--- src/rtl/store_buffer_unit.sv ---
// Store execution unit and in-order store buffer.
// Stores wait here until ROB commit, then drain one per cycle to data memory.
module store_buffer_unit #(
    parameter int DEPTH = 4
) (
    input  logic         clk,
    input  logic         reset,
    input  logic         enable,
    input  logic [104:0] rs2exe,
    output logic         full,
    input  logic         commit,
    input  logic         flush,
    output logic [37:0]  cdb,
    output logic         dmem_write_en,
    output logic [31:0]  dmem_write_addr,
    output logic [31:0]  dmem_write_data,
    output logic [2:0]   dmem_write_width
);

    localparam int AW = $clog2(DEPTH);

    typedef logic [AW:0] ptr_t;

    // [head,cptr) are COMMITTED, [cptr,tail) are PENDING, the rest FREE
    ptr_t head;
    ptr_t cptr;
    ptr_t tail;

    logic [31:0] addr_q  [DEPTH];
    logic [31:0] data_q  [DEPTH];
    logic [2:0]  width_q [DEPTH];

    logic [2:0]  in_width;
    logic [5:0]  in_dest;
    logic [31:0] in_opr1;
    logic [31:0] in_opr2;
    logic [31:0] in_offset;

    logic        accept;
    logic        do_commit;
    logic        do_drain;
    ptr_t        cptr_next;
    ptr_t        count;

    assign in_width  = rs2exe[104:102];
    assign in_dest   = rs2exe[101:96];
    assign in_opr1   = rs2exe[95:64];
    assign in_opr2   = rs2exe[63:32];
    assign in_offset = rs2exe[31:0];

    assign count     = tail - head;
    assign full      = (count == ptr_t'(DEPTH));
    assign accept    = enable && !full && !flush;
    assign do_commit = commit && (cptr != tail);
    assign do_drain  = (head != cptr);
    assign cptr_next = cptr + ptr_t'(do_commit);

    always_ff @(posedge clk or negedge reset) begin
        if (!reset) begin
            head             <= '0;
            cptr             <= '0;
            tail             <= '0;
            cdb              <= '0;
            dmem_write_en    <= 1'b0;
            dmem_write_addr  <= 32'hFFFF_FFFF;
            dmem_write_data  <= '0;
            dmem_write_width <= '0;
            for (int i = 0; i < DEPTH; i++) begin
                addr_q[i]  <= '0;
                data_q[i]  <= '0;
                width_q[i] <= '0;
            end
        end else begin
            cptr <= cptr_next;
            if (flush) begin
                tail <= cptr_next;
            end else if (accept) begin
                addr_q[tail[AW-1:0]]  <= in_opr1 + in_offset;
                data_q[tail[AW-1:0]]  <= in_opr2;
                width_q[tail[AW-1:0]] <= in_width;
                tail                  <= tail + ptr_t'(1);
            end

            cdb <= accept ? {in_dest, 32'b0} : 38'b0;

            if (do_drain) begin
                head             <= head + ptr_t'(1);
                dmem_write_en    <= 1'b1;
                dmem_write_addr  <= addr_q[head[AW-1:0]];
                dmem_write_data  <= data_q[head[AW-1:0]];
                dmem_write_width <= width_q[head[AW-1:0]];
            end else begin
                dmem_write_en    <= 1'b0;
                dmem_write_addr  <= 32'hFFFF_FFFF;
                dmem_write_data  <= '0;
                dmem_write_width <= '0;
            end
        end
    end

endmodule
--- config.mk ---
export PLATFORM = ihp-sg13g2
export DESIGN_NAME = store_buffer_unit
export DESIGN_NICKNAME = d
export VERILOG_FILES = /design/src/rtl/store_buffer_unit.sv
export SDC_FILE = /design/constraint.sdc
export NUM_CORES = 1
export LEC_CHECK = 0
export BUFFER_PORTS_ARGS = -buffer_cell sg13g2_buf_2
export CELL_PAD_IN_SITES_DETAIL_PLACEMENT = 1
export CELL_PAD_IN_SITES_GLOBAL_PLACEMENT = 1
export CORE_ASPECT_RATIO = 0.9
export CORE_UTILIZATION = 45
export DETAILED_ROUTE_END_ITERATION = 10
export GPL_TIMING_DRIVEN = 0
export PLACE_DENSITY = 0.82
export SYNTH_ARGS = -nofsm -noshare
export SYNTH_HDL_FRONTEND = slang
export SYNTH_SLANG_ARGS = --single-unit
--- constraint.sdc ---
create_clock -name clk -period 2.3 [get_ports clk]
set_input_delay 0.46 -clock clk [delete_from_list [all_inputs] [get_ports clk]]
set_output_delay 0.46 -clock clk [all_outputs]
set_load 0.03 [all_outputs]
# Word-level counts from Yosys, hierarchy flattened
# Index checks and enable logic that the tools add are counted.
[word_totals]
regBits = 383
inputBits = 110
out_inout_bits = 107
[op_classes]
addsub = 5
order_cmp = 3
eq_ne = 3
n_mux = 23
bitwise_logic = 3
reduce_logical = 8
[ops]
columns = ["operator", "n"]
rows = [
  ["128-bit bitwise mux", 2],
  ["32-bit 2-to-1 mux", 7],
  ["32-bit binary-select mux with 2-bit select", 2],
  ["32-bit demux with 2-bit select", 1],
  ["38-bit 2-to-1 mux", 1],
  ["32-bit adder", 1],
  ["3-bit 2-to-1 mux", 6],
  ["12-bit bitwise mux", 1],
  ["3-bit by 1-bit adder with 3-bit output, second input constant", 2],
  ["3-bit binary-select mux with 2-bit select", 1],
  ["3-bit demux with 2-bit select", 1],
  ["3-bit greater-or-equal comparator, second input constant", 2],
  ["3-bit != test", 2],
  ["2-bit NOT with 3-bit output", 2],
  ["1-bit logical AND", 4],
  ["3-bit by 1-bit adder with 3-bit output", 1],
  ["3-bit equality test, second input constant", 1],
  ["3-bit by 1-bit less-than comparator with 1-bit output, second input constant", 1],
  ["3-bit subtractor", 1],
  ["1-bit logical NOT", 2],
  ["2-bit AND reduction", 1],
  ["2-bit nonzero test", 1],
  ["1-bit 2-to-1 mux", 1],
  ["1-bit NOT", 1],
]

# Longest topological paths before layout
[depth]
word_depth = 7
ltp_mapped = 14
ltp_nobuf = 11

# Worst setup path after synthesis
# OpenSTA, ideal clock, no wires.
[synth_timing]
path_kind = "input to register"
from = "input rs2exe[18]"
to = "register addr_q[127] (netlist bit)"
setup_time_ps = 130
t_arrival_ps = 2022
path_slack_ps = 148
stages = 12
n_path_buf = 1
path_cell_list = "buf_4 -> xor2_1 -> nand4_1 -> or2_1 -> or3_1 -> and4_1 -> a221oi_1 -> nor4_1 -> nor4_2 -> mux2_1 -> xnor2_1 -> o21ai_1"
[synth_between]
elab_chain_cells = 2
[synth_lines]
columns = ["item", "line", "rtl"]
rows = [
  ["start, declared", "9", "input logic [104:0] rs2exe,"],
  ["32-bit adder", "78", "addr_q[tail[AW-1:0]] <= in_opr1 + in_offset;"],
  ["128-bit bitwise mux", "78", ""],
  ["end signal, assigned by index", "78", ""],
  ["end, declared", "29", "logic [31:0] addr_q [DEPTH];"],
]
# Every way passes these cells.
# A chain may end at the register's enable or synchronous reset.

# Final worst setup path
[layout_timing]
from = "input rs2exe[72]"
to = "register addr_q[62] (netlist bit)"
# Same word-level chain as after synthesis.

==> summary.txt <==
Setup path
  • Worst R2R End: data_q[111]$_DFFE_PN0P_
  • Delay-heaviest family, CP: simple AND/OR/NAND/NOR gates
  • Buf+Inv Stages, Crit Path: 5
  • CP Cell Sequence: buf_1 > nor2_1 > or2_1 > a221oi_1 > buf_2 > o21ai_1 > and4_1 > a221oi_1 > buf_2 > nor4_2 > or3_1 > buf_4 > a22oi_1 > xnor2_1 > buf_1 > o21ai_1
  • R2R setup slack: 0.14 ns
  • Worst EP arrival: 2.37 ns
  • Crit path launch type: primary input
  • R2R cell count: 12
  • Worst r2r src: head[0]$_DFFE_PN0P_
  • Setup CP Type: in -> reg
  • Worst EP required: 2.48 ns
  • Crit-path slowest cell: and4_1
  • CP max FO: 6
  • Biggest cell delay along the critical path: 0.20 ns
  • Worst setup EP type: register

Timing
  • Hold Vio Cnt, Final: 0
  • Post-layout min period: 2.19 ns
  • Normalized max-slew margin: 78.6%
  • Hold Slack: 0.283 ns
  • Setup TNS: 0 ns
  • Setup-failing EPs final: 0
  • Clock skew: 0.00976 ns
  • Max-slew violation count: 0
  • Worst-margin pin slew: 0.536 ns
  • Fmax: 0.457 GHz
  • Max-fanout violation count: 0
  • Period utilisation layout: 95.2%

Routing
  • Post-route ant nets: 0
  • Post-DR vias/cell: 6.61
  • Remaining DRCs: 0
  • Metal4 WL post-DR: 2030 µm
  • Routed wire length: 69400 µm
  • Drt pass-1 iters: 5
  • WL Metal3: 29300 µm
  • Via Count: 12300
  • Iteration-0 DRC Markers: 681
  • DR WL/cell: 37.2 µm
  • WL Metal2: 38100 µm

Clocking
  • Max Root-Sink Buffers: 3
  • Clk sinks: 351
  • Clock edge transition at the registers on the reported setup and hold paths: 0.03 ns
  • CTS buffer count: 53
  • Root Driver: buf_8
  • CTS H-tree depth: 3
  • CTS tree: done
  • Worst-Skew Late Latency: 0.33 ns
  • CTS Hold Bufs: 0

Yosys
  • Share of synthesized area occupied by flip-flops and latches: 57.0%
  • Top FF cell, synth: dfrbpq_1
  • Biggest area consumer among synthesized cells: dfrbpq_1
  • Leading post-synthesis cells by cell area: dfrbpq_1, mux2_1, mux4_1
  • Flops & latches, synth: 351
  • Unique masters post-synth: 31
  • Synth warn: 1
  • Post-synth top area share: 57.0%
  • Netlist Area Pre-Place: 0.0302 mm²
  • Syn_area_per_cell: 20.9 µm²
  • Synthesized instance count: 1446

Pwr
  • Power Density: 714 mW/mm²
  • IR drop worst, VDD: 11.8 mV
  • Static leakage: 1970 nW

Place
  • Placed inst area: 0.0330 mm²
  • DP Cell Count: 1785
  • Port bufs: 170
  • Final Wtd Congestion: 0.506
  • Dpl hpwl: 52400 µm

Floorplan
  • Core region area: 0.0660 mm²
  • Initial core utilization: 45.8%
  • Die height: 281 µm
  • I/O pin cnt: 217
  • # Taps: 0
  • Die width: 308 µm
  • Die footprint: 0.0865 mm²
  • Num rows: 64

Global routing
  • Vias in the first global route: 13200
  • Global Route Usage Sum: 10.2%
  • First-pass GRT wire length: 103000 µm
  • GRT Residual Overflow: 0
  • Pin count of the biggest net entering global routing: 9
  • Initial antenna violation count: 0

Final layout
  • Leading cell type in the layout, fill and taps excluded: dfrbpq_1
  • Share of layout cells above drive strength 1: 15.3%
  • Nets: 1974
  • Synth-to-layout area growth: 18.3%
  • Fin cells: 1867
  • Most frequent cells in the layout: dfrbpq_1, buf_1, buf_2
  • Final Cell Area: 0.0357 mm²
  • Antenna diodes: 0

Outcome
  • Run status: completed

Flow run
  • Maxcap violations: 0

Worst hold path
  • WHS Endpoint: addr_q[118]$_DFFE_PN0P_
  • Hold Crit Start: addr_q[118]$_DFFE_PN0P_
  • Hold path depth: 2
  • Hold Path Class: reg -> reg
[registers in the layout (all words and copies together), names as in the netlist]
register,count
addr_q,128
cdb,6
head,3
dmem_write_width,3
cptr,3
data_q,128
tail,3
dmem_write_data,32
width_q,12
dmem_write_en,1
dmem_write_addr,32
[layout make-up]
type	count	area, µm²
Timing Repair Buffer	336	2870
Inverter	48	261
Multi-Input combinational cell	912	11800
Clock buffer	57	2390
Fill cell	4072	30200
Clock inverter	1	5.44
Tie cell	32	232
Sequential cell	351	17200
Buffer	130	978
[layer usage]
metal,part of all wire (%),global-route usage [%]
Metal3,42,15.5
Metal2,55,26.0
Metal4,2.9,0.293
Metal5,0.0014,0
[how the worst max path moves through the flow]
stage	end	startpoint	depth (start not counted)	slack [ns]
finish	addr_q[62]$_DFFE_PN0P_	rs2exe[72]	16	0.11
global route	addr_q[62]$_DFFE_PN0P_	rs2exe[72]	16	-0.01
CTS	addr_q[28]$_DFFE_PN0P_	rs2exe[75]	16	0.006
floorplan	addr_q[127]$_DFFE_PN0P_	rs2exe[18]	12	0.15
detailed placement	addr_q[62]$_DFFE_PN0P_	rs2exe[11]	14	-0.56
global placement	dmem_write_addr[22]$_DFF_PN1_	reset	1	-2.55
[cell usage after synthesis, types with 2 or more instances]
library cell  count
xnor2_1          40
nor4_1            5
nand2_1         164
inv_1            48
or2_1            12
and3_1            4
a21oi_1          29
mux4_1           67
dfrbpq_1        351
nand2b_1         10
a21o_1            7
buf_2             5
nor2_1           82
and4_1            2
xor2_1           36
o21ai_1         156
nor2b_1           7
a221oi_1          9
nand4_1           8
a22oi_1           9
buf_1           125
and2_1           55
or3_1            14
mux2_1          145
buf_4             4
nor3_1           28
nand3_1          20
[power by group]
group          internal, W  switching (W)
combinational      0.00355        0.00355
clock              0.00330        0.00178
sequential          0.0124       0.000934
total               0.0192        0.00627
[through the flow]
| stage | setup slack [ns] | power (W) | utilization (%) |
|---|---|---|---|
| 6_report | 0.111 | 0.0255 | 54.1 |
| 4_1_cts | 0.00590 | 0.0255 | 53.7 |
| 3_3_place_gp | -2.55 | 0.0199 | 48.4 |
| 5_1_grt | -0.0144 | 0.0265 | 54.1 |
| 2_1_floorplan | 0.148 | 0.0179 | - |
| 3_5_place_dp | -0.561 | 0.0203 | 50.0 |
[timing repair]
item,in CTS,in global routing
setup endpoints to repair,149,180
pin swaps,4,20
cloned,0,0
gates resized for setup,15,37
hold endpoints to repair,0,0
setup buffers,4,24
[cells by family (layout without fill, tap and decap cells)]
group | count (synthesis) | count (layout) | synth area share (%)
buffers and inverters | 182 | 572 | 4.21
XOR/XNOR | 76 | 76 | 3.65
other | 1 | 32 | 0.0240
AND/OR/NAND/NOR | 414 | 414 | 11.4
AO/OA/AOI/OAI | 210 | 210 | 6.61
flip-flops | 351 | 351 | 57.0
multiplexers | 212 | 212 | 17.2
[worst min-delay path, stage by stage (launching register included)]
cell and delay [ns]:
dfrbpq_1 0.17, nand2_1 0.03, o21ai_1 0.04
No activity file was read; power rests on OpenSTA's default activity.
